--- src/rtl/some_package.sv ---
// Shared definitions for the sample accumulator.
// Readback and debug logic decode the accumulator state through this enum.
package some_package;

    typedef enum logic [1:0] {
        ST_IDLE  = 2'd0,
        ST_ACCUM = 2'd1,
        ST_HOLD  = 2'd2
    } acc_state_t;

endpackage

--- src/rtl/sample_accumulator.sv ---
// Sums a fixed window of valid samples and tracks the window maximum.
// The result is presented on a valid/ready handshake.
module sample_accumulator
    import some_package::*;
#(
    parameter  int DATA_W = 20,
    parameter  int WINDOW = 8,
    localparam int SUM_W  = DATA_W + $clog2(WINDOW)
) (
    input  logic              clk,
    input  logic              reset,
    input  logic              start,
    input  logic              in_valid,
    input  logic [DATA_W-1:0] in_data,
    output logic              out_valid,
    input  logic              out_ready,
    output logic [SUM_W-1:0]  out_sum,
    output logic [DATA_W-1:0] out_max,
    output logic              busy,
    output logic              overrun
);

    localparam int CNT_W = $clog2(WINDOW + 1);
    localparam logic [CNT_W-1:0] LAST_CNT = CNT_W'(WINDOW - 1);

    acc_state_t        state_q, state_d;
    logic [SUM_W-1:0]  sum_q, sum_d;
    logic [DATA_W-1:0] max_q, max_d;
    logic [CNT_W-1:0]  cnt_q, cnt_d;
    logic              overrun_q, overrun_d;
    logic              clr_pend_q, clr_pend_d;
    logic              busy_q, busy_d;
    logic              valid_q, valid_d;

    always_ff @(posedge clk or negedge reset) begin
        if (!reset) begin
            state_q    <= ST_IDLE;
            sum_q      <= '0;
            max_q      <= '0;
            cnt_q      <= '0;
            overrun_q  <= 1'b0;
            clr_pend_q <= 1'b0;
            busy_q     <= 1'b0;
            valid_q    <= 1'b0;
        end else begin
            state_q    <= state_d;
            sum_q      <= sum_d;
            max_q      <= max_d;
            cnt_q      <= cnt_d;
            overrun_q  <= overrun_d;
            clr_pend_q <= clr_pend_d;
            busy_q     <= busy_d;
            valid_q    <= valid_d;
        end
    end

    // A start taken together with the handshake clears overrun one cycle
    // late, so the consumer still sees the previous window's drop flag.
    always_comb begin
        state_d    = state_q;
        sum_d      = sum_q;
        max_d      = max_q;
        cnt_d      = cnt_q;
        overrun_d  = overrun_q;
        clr_pend_d = 1'b0;

        case (state_q)
            ST_IDLE: begin
                if (start) begin
                    state_d   = ST_ACCUM;
                    sum_d     = '0;
                    max_d     = '0;
                    cnt_d     = '0;
                    overrun_d = 1'b0;
                end
            end
            ST_ACCUM: begin
                if (clr_pend_q) begin
                    overrun_d = 1'b0;
                end
                if (in_valid) begin
                    sum_d = sum_q + SUM_W'(in_data);
                    max_d = (in_data > max_q) ? in_data : max_q;
                    cnt_d = cnt_q + 1'b1;
                    if (cnt_q == LAST_CNT) begin
                        state_d = ST_HOLD;
                    end
                end
            end
            ST_HOLD: begin
                if (out_ready && start) begin
                    state_d    = ST_ACCUM;
                    sum_d      = '0;
                    max_d      = '0;
                    cnt_d      = '0;
                    clr_pend_d = 1'b1;
                end else begin
                    if (in_valid) begin
                        overrun_d = 1'b1;
                    end
                    if (out_ready) begin
                        state_d = ST_IDLE;
                    end
                end
            end
            default: begin
                state_d = ST_IDLE;
            end
        endcase

        busy_d  = (state_d != ST_IDLE);
        valid_d = (state_d == ST_HOLD);
    end

    assign out_valid = valid_q;
    assign out_sum   = sum_q;
    assign out_max   = max_q;
    assign busy      = busy_q;
    assign overrun   = overrun_q;

endmodule
--- config.mk ---
export PLATFORM = asap7
export DESIGN_NAME = sample_accumulator
export DESIGN_NICKNAME = d
export VERILOG_FILES = /design/src/rtl/some_package.sv /design/src/rtl/sample_accumulator.sv
export SDC_FILE = /design/constraint.sdc
export NUM_CORES = 1
export LEC_CHECK = 0
export ABC_CLOCK_PERIOD_IN_PS = 410
export BUFFER_PORTS_ARGS = -buffer_cell BUFx3_ASAP7_75t_R
export CAP_MARGIN = 20
export CORE_ASPECT_RATIO = 0.75
export CORE_MARGIN = 1.5
export CORE_UTILIZATION = 45
export CORNER = BC
export CTS_CLUSTER_SIZE = 24
export DETAILED_ROUTE_END_ITERATION = 6
export PLACE_DENSITY = 0.67
export SYNTH_ARGS = -nofsm -noshare
export SYNTH_HDL_FRONTEND = slang
export SYNTH_SLANG_ARGS = --single-unit
--- constraint.sdc ---
# times in ps, capacitances in fF
create_clock -name clk -period 410 [get_ports clk]
set_input_delay 82 -clock clk [delete_from_list [all_inputs] [get_ports clk]]
set_output_delay 82 -clock clk [all_outputs]
set_load 1 [all_outputs]
--- asap7_excerpts/config.mk ---
# From asap7/config.mk (excerpt)
# The design's config.mk overrides what is set with ?=.
export DONT_USE_CELLS          = *x1p*_ASAP7* *xp*_ASAP7*
export DONT_USE_CELLS          += SDF* ICG*
export MIN_ROUTING_LAYER       ?= M2
export MIN_CLK_ROUTING_LAYER   ?= M4
export MAX_ROUTING_LAYER       ?= M7
--- asap7_excerpts/tech.lef ---
# From asap7/lef/asap7_tech_1x_201209.lef (excerpt)
LAYER M2
  TYPE ROUTING ;
  DIRECTION HORIZONTAL ;
  WIDTH 0.018 ;
  PITCH 0.045 0.036 ;
END M2
LAYER M3
  TYPE ROUTING ;
  DIRECTION VERTICAL ;
  PITCH 0.036 ;
  WIDTH 0.018 ;
END M3
LAYER M4
  TYPE ROUTING ;
  DIRECTION HORIZONTAL ;
  PITCH 0.048 ;
  WIDTH 0.024 ;
END M4
LAYER M5
  TYPE ROUTING ;
  DIRECTION VERTICAL ;
  PITCH 0.048 ;
  WIDTH 0.024 ;
END M5
LAYER M6
  TYPE ROUTING ;
  DIRECTION HORIZONTAL ;
  PITCH 0.064 ;
  WIDTH 0.032 ;
END M6
LAYER M7
  TYPE ROUTING ;
  DIRECTION VERTICAL ;
  PITCH 0.064 ;
  WIDTH 0.032 ;
  TYPE ROUTING ;
  DIRECTION VERTICAL ;
END M7
# From asap7/lef/asap7sc7p5t_28_R_1x_220121a.lef (excerpt)
SITE asap7sc7p5t
  CLASS CORE ;
  SIZE 0.054 BY 0.270 ;
END asap7sc7p5t
--- asap7_excerpts/setRC.tcl ---
# From asap7/setRC.tcl (excerpt)
# kohm/um and fF/um, for estimates until the routed wires are extracted.
set_layer_rc -layer M2 -resistance 4.62311E-02 -capacitance 1.84542E-01
set_layer_rc -layer M3 -resistance 3.63251E-02 -capacitance 1.53955E-01
set_layer_rc -layer M4 -resistance 2.03083E-02 -capacitance 1.89434E-01
set_layer_rc -layer M5 -resistance 1.93005E-02 -capacitance 1.71593E-01
set_layer_rc -layer M6 -resistance 1.18619E-02 -capacitance 1.76146E-01
set_layer_rc -layer M7 -resistance 1.25311E-02 -capacitance 1.47030E-01
set_wire_rc -signal -resistance 3.23151E-02 -capacitance 1.73323E-01
set_wire_rc -clock -resistance 5.13971E-02 -capacitance 1.44549E-01
--- asap7_excerpts/cells.lib ---
/* Excerpt of the cell library that the flow read, with its values unchanged. It holds, for a
   selection of cell families, the type with the most total area after synthesis of run 1. It also
   covers part of the worst setup path after synthesis of run 1. Some of that path's arcs have their
   delay table, in full. All files have the units and conditions of the first. Everything else is
   left out. */
/* asap7/lib/NLDM/asap7sc7p5t_AO_RVT_FF_nldm_211120.lib.gz */
library (asap7sc7p5t_AO_RVT_FF_nldm_211120) {
  delay_model : table_lookup;
  capacitive_load_unit (1,ff);
  leakage_power_unit : "1pW";
  time_unit : "1ps";
  voltage_unit : "1V";
  nom_temperature : 0;
  nom_voltage : 0.77;
  operating_conditions (PVT_0P77V_0C) {
    process : 1;
    temperature : 0;
    voltage : 0.77;
  }
  lu_table_template (delay_template_7x7_x1) {
    variable_1 : input_net_transition;
    variable_2 : total_output_net_capacitance;
  }
  cell (AO21x1_ASAP7_75t_R) {
    area : 0.08748;
    leakage_power () {
      value : 82.0151;
    }
    pin (Y) {
      direction : output;
      function : "(A1 * A2) + (B)";
      timing () {
        related_pin : "A2";
        timing_sense : positive_unate;
        timing_type : combinational;
        cell_fall (delay_template_7x7_x1) {
          index_1 ("5, 10, 20, 40, 80, 160, 320");
          index_2 ("0.72, 1.44, 2.88, 5.76, 11.52, 23.04, 46.08");
          values ( \
            "13.5205, 15.6911, 19.4653, 26.3651, 39.7711, 66.3741, 119.53", \
            "14.8948, 17.0571, 20.8193, 27.7271, 41.1169, 67.7302, 120.902", \
            "17.4909, 19.6835, 23.4778, 30.3877, 43.7983, 70.4115, 123.585", \
            "21.1703, 23.4258, 27.2584, 34.3194, 47.8001, 74.4034, 127.569", \
            "26.5069, 28.8672, 32.8303, 39.9146, 53.4545, 80.2446, 133.423", \
            "34.1768, 36.7735, 40.9373, 48.097, 61.5962, 88.3598, 141.811", \
            "45.7735, 48.6897, 53.2838, 60.7222, 74.4077, 100.927, 154.238" \
          );
        }
      }
    }
    pin (A1) {
      direction : input;
      capacitance : 0.620008;
    }
    pin (A2) {
      direction : input;
      capacitance : 0.634173;
    }
    pin (B) {
      direction : input;
      capacitance : 0.634463;
    }
  }
}
/* asap7/lib/NLDM/asap7sc7p5t_INVBUF_RVT_FF_nldm_220122.lib.gz */
library (asap7sc7p5t_INVBUF_RVT_FF_nldm_211120) {
  lu_table_template (delay_template_7x7_x1) {
    variable_1 : input_net_transition;
    variable_2 : total_output_net_capacitance;
  }
  cell (INVx1_ASAP7_75t_R) {
    area : 0.04374;
    pin (Y) {
      direction : output;
      function : "!A";
      timing () {
        related_pin : "A";
        timing_sense : negative_unate;
        timing_type : combinational;
        cell_fall (delay_template_7x7_x1) {
          index_1 ("5, 10, 20, 40, 80, 160, 320");
          index_2 ("0.72, 1.44, 2.88, 5.76, 11.52, 23.04, 46.08");
          values ( \
            "4.69356, 6.37879, 9.72935, 16.3992, 29.7051, 56.2699, 109.458", \
            "5.91043, 7.93671, 11.3697, 17.9746, 31.2557, 57.8164, 110.967", \
            "7.4414, 10.1602, 14.3589, 21.2492, 34.4354, 61.0358, 114.182", \
            "9.35102, 13.0167, 18.6943, 27.2499, 40.9069, 67.4718, 120.526", \
            "11.6061, 16.525, 24.021, 35.6269, 53.035, 80.1167, 133.667", \
            "14.0438, 20.6049, 30.6629, 45.8437, 69.4384, 104.651, 159.314", \
            "15.9662, 24.7547, 38.2493, 58.9832, 90.5531, 137.12, 207.424" \
          );
        }
      }
    }
    pin (A) {
      direction : input;
      capacitance : 0.683716;
    }
  }
}
/* asap7/lib/NLDM/asap7sc7p5t_SIMPLE_RVT_FF_nldm_211120.lib.gz */
library (asap7sc7p5t_SIMPLE_RVT_FF_nldm_250407) {
  cell (AND2x2_ASAP7_75t_R) {
    area : 0.08748;
    cell_leakage_power : 91.3895;
    leakage_power () {
      value : 91.3895;
    }
    pin (Y) {
      direction : output;
      function : "(A * B)";
    }
    pin (A) {
      direction : input;
      capacitance : 0.565527;
    }
    pin (B) {
      direction : input;
      capacitance : 0.577011;
    }
  }
  cell (MAJx2_ASAP7_75t_R) {
    area : 0.13122;
    cell_leakage_power : 132.383;
    leakage_power () {
      value : 132.383;
    }
    pin (Y) {
      direction : output;
      function : "(A * B) + (A * C) + (B * C)";
    }
    pin (A) {
      direction : input;
      capacitance : 0.660089;
    }
    pin (B) {
      direction : input;
      capacitance : 1.2507;
    }
    pin (C) {
      direction : input;
      capacitance : 1.07706;
    }
  }
  cell (XOR2x2_ASAP7_75t_R) {
    area : 0.16038;
    cell_leakage_power : 157.72;
    leakage_power () {
      value : 157.72;
    }
    pin (Y) {
      direction : output;
      function : "(A * !B) + (!A * B)";
    }
    pin (A) {
      direction : input;
      capacitance : 0.995826;
    }
    pin (B) {
      direction : input;
      capacitance : 1.08174;
    }
  }
}
/* asap7/lib/NLDM/asap7sc7p5t_SEQ_RVT_FF_nldm_220123.lib */
library (asap7sc7p5t_SEQ_RVT_FF_nldm_220123) {
  cell (DFFASRHQNx1_ASAP7_75t_R) {
    area : 0.37908;
    leakage_power () {
      value : 190.671;
    }
    pin (QN) {
      direction : output;
      function : "IQN";
    }
    pin (CLK) {
      direction : input;
      capacitance : 0.503152;
    }
    pin (D) {
      direction : input;
      capacitance : 0.623429;
    }
    pin (RESETN) {
      direction : input;
      capacitance : 0.802909;
    }
    pin (SETN) {
      direction : input;
      capacitance : 1.16446;
    }
    ff (IQN,IQNN) {
      clear : "!SETN";
      clocked_on : "CLK";
      next_state : "!D";
      preset : "!RESETN";
    }
  }
}
Cells and area after synthesis of run 1, for the excerpt's cell types
{ "synth_cell_usage": {"columns": ["lib_cell", "n", "total_area_um2"], "rows": [
  ["DFFASRHQNx1", 52, 19.712],
  ["XOR2x2", 26, 4.170],
  ["AO21x1", 41, 3.587],
  ["MAJx2", 26, 3.412],
  ["AND2x2", 35, 3.062],
  ["INVx1", 55, 2.406],
  ["other types (32)", 233, 26.856],
  ["total", 468, 63.204]
]} }

Slew, load and delay along the worst setup path after synthesis of run 1
OpenSTA, ideal clock, no wires.
{ "synth_launch": {"path_kind": "input to register", "port_arrival_ps": 82.0} }
{ "synth_arcs": {"columns": ["lib_cell", "arc", "edges", "input_slew_ps", "load_cap_fF", "cell_delay_ps", "t_out_ps"], "rows": [
  ["BUFx2", "A to Y", "fall to fall", 0.0, 5.86, 17.9, 99.9],
  ["AND2x2", "A to Y", "fall to fall", 17.5, 1.65, 19.3, 119.2],
  ["FAx1", "CI to CON", "fall to rise", 7.9, 1.77, 19.9, 139.2],
  ["INVx1", "A to Y", "rise to fall", 37.0, 1.08, 10.8, 150.0],
  ["MAJx2", "C to Y", "fall to fall", 13.4, 0.63, 20.2, 170.2],
  ["AO21x1", "A2 to Y", "fall to fall", 7.2, 1.69, 16.9, 187.2],
  ["AO21x1", "A1 to Y", "fall to fall", 11.8, 2.30, 20.7, 207.9],
  ["AO21x1", "A1 to Y", "fall to fall", 14.6, 2.34, 21.6, 229.5],
  ["AO21x1", "A2 to Y", "fall to fall", 14.8, 5.43, 28.2, 257.7],
  ["XNOR2x2", "B to Y", "fall to rise", 29.2, 1.72, 26.5, 284.2],
  ["AND3x1", "C to Y", "rise to rise", 10.3, 0.63, 17.5, 301.7],
  ["AO21x1", "B to Y", "rise to rise", 9.1, 0.62, 11.3, 313.0]
]} }
{ "synth_capture": {"arrival_time_ps": 313.0, "t_required_ps": 395.3, "slack_ps": 82.3} }

==> reports/metrics.yaml, run 1 <==
seq_area_um2: 19.71
synth-simple-area-share: 0.1767
tritoncts: "done"
via_count: 4702
gp_congestion: 0.5686
area_delta_synth_final_pct: 13.56
grt_use_total: 0.07690
grt_pass1_vias: 4358
initial_core_util: 0.4631
numPortBuffers: 70
drcViolationCount: 0
clk_pin_slew_ps: 25
grt_max_degree: 53
dp_hpwl_mm: 1.086
synth_comb_area_leader: "compound AO/OA/AOI/OAI gates"
synth_cell_types: 38
grt_pass1_wl_mm: 2.237
layout_common_cells: "BUFx3, INVx1, DFFASRHQNx1, TIEHIx1, AO21x1"
utilization: 0.5259
finalSetupViolCount: 0
synth_compound_area_frac: 0.2369
ys_seq_area_frac: 0.3119
yosysWarnings: 1
crit_path_start_kind: "flop"
peakVddDrop_mv: 3.722
critical_path.slowest_cell: "DFFASRHQNx1"
tns_ps: 0
wl_per_cell_um: 2.207
hp-class: "reg2reg"
root_buffer: "BUFx4"
cts_made_buffers: 5
htree_levels: 2
arrival_ps: 347
postCtsSetupBuffers: 0
end_kind: "flop"
rsz0062_at_grt: "false"
dr.pass1.iters: 4
crit_fanout: 5
cpMostUsedCell: "AO21x1"
final_area_um2: 71.78
p_per_area_mw_per_mm2: 20600
dieWidth_um: 16.68
nNetsFinal: 592
drt_iter0_drc: 60
postCtsHoldBufs: 0
drive_above_1_share: 0.4268
async_flop_share: 1.000
vias_per_cell: 7.335
status: "completed"
ys.flop_type: "DFFASRHQNx1"
path_cells: "INVx1 > AND2x2 > FAx1 > INVx1 > MAJx2 > AO21x1 > AO21x1 > AO21x1 > AO21x1 > AO21x1 > OA211x2 > OR3x1"
synth_seq_cells: 52
hold_ws_ps: 40.53
skew_ps: 5.216
io_pins: 71
syn_avg_cell_area_um2: 0.1351
critical_path.max_stage_delay_ps: 46
placedInstanceArea_um2: 71.05
rows: 37
path_class: "reg2reg"
cp_data_required_time_ps: 451
syn_inst: 468
drv_slew: 0
gr-total-overflow: 0
hold_viol_final: 0
timing.final.crit_share: 0.7463
max-cap-violations: 0
fmax_ghz: 3.268
die_y_um: 13.26
crit_family: "compound AO/OA/AOI/OAI gates"
multi_input_area_um2: 38.14
synth_fa_ha_area_frac: 0.05721
critPathBufInv: 2
tightest_slew_ps: 157.3
syn_area_um2: 63.20
cts.repair.resized: 0
fillCellCount: 743
cts.path.max_buffers: 2
clock_latency_ps: 46
synthXorXnorAreaFrac: 0.1326
cts.sinks: 52
timing.final.crit_period_ps: 306.0
wl_mm: 1.415
antenna_left: 0
p_leak_uw: 0.04133
final_common_cell: "BUFx3"
relSlewSlack: 0.5086
fp.dieArea_um2: 221.3
n_antenna_cell: 0
core_um2: 136.5
state kept, by name, indices dropped and copies added, names as in the netlist:
signal and flops:
cnt_q 4, clr_pend_q 1, out_sum 23, busy 1, state_q 2, overrun 1
out_max 20
worst reg2reg max path, stage by stage, from the launching register on:
cell and delay (ps):
DFFASRHQNx1 46, INVx1 16, AND2x2 20, FAx1 21, INVx1 11, MAJx2 21, AO21x1 18, AO21x1 23
AO21x1 24, AO21x1 26, AO21x1 24, OA211x2 27, OR3x1 22
routing by layer:
metal / vias to the layer above / wire [um] / track usage / part of all wire
M1: 1748 / - / - / -
M2: 2614 / 566 / 0.1857 / 0.40
M3: 300 / 647 / 0.1462 / 0.46
M4: 40 / 169 / 0.03106 / 0.12
M5: 0 / 32 / 0.01296 / 0.023
M6: 0 / 0 / 0 / 0
M7: - / 0 / 0 / 0
path summary, 6_finish.rpt:
| path | start | end | slack [ps] | cells past startpoint |
|---|---|---|---|---|
| max in group asynchronous | reset | out_sum[7] | 325 | 1 |
| max reg2reg | out_sum[0] | out_sum[16] | 104 | 12 |
| min in group asynchronous | reset | out_sum[21] | 50 | 1 |
| max | out_sum[0] | out_sum[16] | 104 | 12 |
| min reg2reg | out_sum[1] | out_sum[1] | 41 | 1 |
| min | out_sum[1] | out_sum[1] | 41 | 1 |
cell usage after synthesis (all sizes together), types with 15 or more instances:
| cell type | number | area share |
|---|---|---|
| DFFASRHQN | 52 | 0.31 |
| XNOR2 | 23 | 0.058 |
| AO32 | 21 | 0.039 |
| AO21 | 41 | 0.057 |
| BUF | 32 | 0.045 |
| AND3 | 19 | 0.026 |
| XOR2 | 29 | 0.074 |
| INV | 56 | 0.039 |
| MAJ | 26 | 0.054 |
| OA211 | 19 | 0.035 |
| NAND2 | 15 | 0.021 |
| AND2 | 37 | 0.053 |
final cells by class:
| type | instances | share of cell area |
|---|---|---|
| Tie cell | 52 | 0.03169 |
| Tap cell | 74 | 0.03006 |
| Clock inverter | 3 | 0.003047 |
| Multi-Input combinational cell | 327 | 0.5314 |
| Sequential cell | 52 | 0.2746 |
| Clock buffer | 5 | 0.007109 |
| Timing Repair Buffer | 72 | 0.08775 |
| Inverter | 56 | 0.03433 |
cell families after synthesis:
kind of cell,after synthesis
AO/OA/AOI/OAI,130
AND/OR/NAND/NOR,118
buffers and inverters,88
XOR/XNOR,52
flip-flops,52
adder cells (fa/ha/maj),27
other,1
through the flow:
step           std cells  power, uW  worst slack, ps
2_1_floorplan        519       1185            82.26
3_3_place_gp         633       1373            69.78
3_5_place_dp         633       1383            65.52
4_1_cts              641       1483            105.4
5_1_grt              641       1535            94.23
6_report             641       1478            104.0
power by group:
group	internal [uW]	switching (uW)	total (uW)
clock	33.7	66.7	100
combinational	529	453	983
sequential	301	94.5	395
Note: power is estimated with default switching activity, not from simulation.
==> run 2, diff against run 1 <==
--- a/config.mk
+++ b/config.mk
@@ -5,7 +5,7 @@
 export SDC_FILE = /design/constraint.sdc
 export NUM_CORES = 1
 export LEC_CHECK = 0
-export ABC_CLOCK_PERIOD_IN_PS = 410
+export ABC_CLOCK_PERIOD_IN_PS = 290
 export BUFFER_PORTS_ARGS = -buffer_cell BUFx3_ASAP7_75t_R
 export CAP_MARGIN = 20
 export CORE_ASPECT_RATIO = 0.75
==> constraint.sdc (replaced) <==
# times in ps, capacitances in fF
create_clock -name clk -period 290 [get_ports clk]
set_input_delay 58 -clock clk [delete_from_list [all_inputs] [get_ports clk]]
set_output_delay 58 -clock clk [all_outputs]
set_load 1 [all_outputs]
==> reports/metrics.yaml, run 2 (synthesized netlist as in run 1, its figures left out) <==
cp_num_cells: 12  # unchanged
m2_usage: 0.1992  # was 0.1857
cts.path.max_buffers: 2  # unchanged
critPathBufInv: 2  # unchanged
p_per_area_mw_per_mm2: 28970  # was 20600 mW/mm2
timing.final.crit_period_ps: 279.4  # was 306.0 ps
max-cap-violations: 0  # unchanged
cp_data_required_time_ps: 324  # was 451 ps
n_antenna_cell: 0  # unchanged
initial_core_util: 0.4631  # unchanged
final_area_um2: 74.33  # was 71.78 um2
path_cells: "INVx1 > AND2x4 > FAx1 > INVx1 > MAJx2 > AO21x1 > AO21x1 > AO21x1 > AO21x2 > XNOR2x2 > AND3x1 > AO21x1"  # was INVx1 > AND2x2 > FAx1 > INVx1 > MAJx2 > AO21x1 > AO21x1 > AO21x1 > AO21x1 > AO21x1 > OA211x2 > OR3x1
drt_iter0_drc: 118  # was 60
io_pins: 71  # unchanged
largest_register_ffs: 23  # unchanged
numPortBuffers: 70  # unchanged
clk_pin_slew_ps: 25  # about the same
via_count: 4823  # was 4702
area_delta_synth_final_pct: 17.60  # was 13.56%
path_class: "reg2reg"  # unchanged
grt_pass1_vias: 4400  # was 4358
rrSetupSlack_ps: 11  # was 104 ps
crit_path_start_kind: "flop"  # unchanged
globalRoutem3Util: 0.1477  # was 0.1462
layout_common_cells: "BUFx3, INVx1, DFFASRHQNx1, TIEHIx1, AO21x1"  # unchanged
timing.final.crit_share: 0.9634  # was 0.7463
final_common_cell: "BUFx3"  # unchanged
core_um2: 136.5  # unchanged
switching_share: 0.4118  # was 0.4157
nNetsFinal: 619  # was 592
dp_hpwl_mm: 1.122  # was 1.086 mm
fp.dieArea_um2: 221.3  # unchanged
grt_use_total: 0.07905  # was 0.07690
wl_per_cell_um: 2.166  # was 2.207 um
status: "completed"  # unchanged
placedInstanceArea_um2: 73.54  # was 71.05 um2
clock_latency_ps: 47  # was 46 ps
dr.pass1.iters: 3  # was 4
hold_start: "out_ready"  # was out_sum[1]
cts_made_buffers: 5  # unchanged
rows: 37  # unchanged
drcViolationCount: 0  # unchanged
comb_power_share: 0.672  # was 0.665
relSlewSlack: 0.5712  # was 0.5086
endpoint: "out_sum[14]"  # was out_sum[16]
grt-busiest-layer: "M2"  # unchanged
hold_viol_final: 0  # unchanged
cts.sinks: 52  # unchanged
tightest_slew_ps: 137.2  # was 157.3 ps
hold_ws_ps: 22.89  # was 40.53 ps
gr-total-overflow: 0  # unchanged
grt_max_degree: 53  # unchanged
die_y_um: 13.26  # unchanged
tritoncts: "done"  # unchanged
reg2reg_depth: 12  # unchanged
wl_mm: 1.447  # was 1.415 mm
htree_levels: 2  # unchanged
m4_usage: 0.02421  # was 0.03106
finalSetupViolCount: 0  # unchanged
p_leak_uw: 0.04355  # was 0.04133 uW
regToRegStartpoint: "out_sum[0]"  # unchanged
critical_path.slowest_cell: "DFFASRHQNx1"  # unchanged
intPower_uw: 1267  # was 863.9 uW
fmax_ghz: 3.579  # was 3.268 GHz
end_kind: "flop"  # unchanged
grt_pass1_wl_mm: 2.282  # was 2.237 mm
power_frac_seq: 0.259  # was 0.267
antenna_left: 0  # unchanged
critical_path.max_stage_delay_ps: 46  # about the same
drive_above_1_share: 0.4562  # was 0.4268
power.switching_uw: 886.6  # was 614.6 uW
hp-class: "in2reg"  # was reg2reg
rsz0062_at_grt: "false"  # unchanged
root_buffer: "BUFx4"  # unchanged
crit_start: "out_sum[0]"  # unchanged
crit_fanout: 5  # unchanged
peakVddDrop_mv: 5.926  # was 3.722 mV
arrival_ps: 313  # was 347 ps
drv_slew: 0  # unchanged
skew_ps: 4.039  # was 5.216 ps
clkPwrFrac: 0.070  # was 0.068
gp_congestion: 0.5691  # was 0.5686
r2r_end: "out_sum[14]"  # was out_sum[16]
vias_per_cell: 7.220  # was 7.335
cpMostUsedCell: "AO21x1"  # unchanged
crit_family: "compound AO/OA/AOI/OAI gates"  # unchanged
dieWidth_um: 16.68  # unchanged
run 2: cell count changes in the layout (fill, tap and decap cells not counted), sizes merged:
cell	delta
BUF	+27
run 2: timing repair:
item / CTS / global route
gates resized for setup: 0 / 1
endpoints found under the setup margin: 0 / 2
hold buffers: 0 / 0
setup buffers: 0 / 0
run 2: worst min-delay path by stage:
stage / to / slack [ps] / cells past startpoint
after floorplan: out_sum[1] / 38 / 1
after global placement: out_sum[1] / 39 / 1
after detailed placement: out_sum[1] / 39 / 1
after CTS: clr_pend_q / 22 / 2
after global routing: clr_pend_q / 20 / 2
final: clr_pend_q / 23 / 2
run 2: through the flow:
step / TNS, ps / worst slack, ps / total power [uW] / utilization / cells
floorplan: 0 / 2.624 / 1679 / - / 519
global route: 0 / 0.3279 / 2238 / 0.5446 / 668
finish: 0 / 10.62 / 2153 / 0.5446 / 668
detailed placement: -4.846 / -3.144 / 2011 / 0.5388 / 660
global placement: -0.9862 / -0.9175 / 1998 / 0.5388 / 660
CTS: 0 / 8.707 / 2159 / 0.5445 / 668
run 2: area by class of cell:
cell class,instances,area [um2]
Clock buffer,5,0.5103
Sequential cell,52,19.71
Tap cell,74,2.158
Inverter,56,2.464
Clock inverter,3,0.2624
Tie cell,52,2.274
Fill cell,729,62.15
Timing Repair Buffer,99,8.719
Multi-Input combinational cell,327,38.23
run 2: per-layer routing:
metal / share of wire / routed length (um)
M2: 0.42 / 614
M3: 0.45 / 656
M4: 0.098 / 142
M5: 0.023 / 34
M6: 0 / 0
M7: 0 / 0
run 2: power by group through the flow:
stage                     clock network (uW)  logic [uW]  registers [uW]
after floorplan                            0        1130             547
after global placement                     0        1430             563
after detailed placement                   0        1450             566
after CTS                                152        1450             558
after global routing                     160        1510             567
final                                    150        1450             557
run 2: worst reg2reg max path: stages, from the launching register on:
cell and delay [ps]:
DFFASRHQNx1 46, INVx1 12, AND2x4 16, FAx1 19
INVx1 11, MAJx2 21, AO21x1 18, AO21x1 22
AO21x1 22, AO21x2 27, XNOR2x2 25, AND3x1 18
AO21x1 12
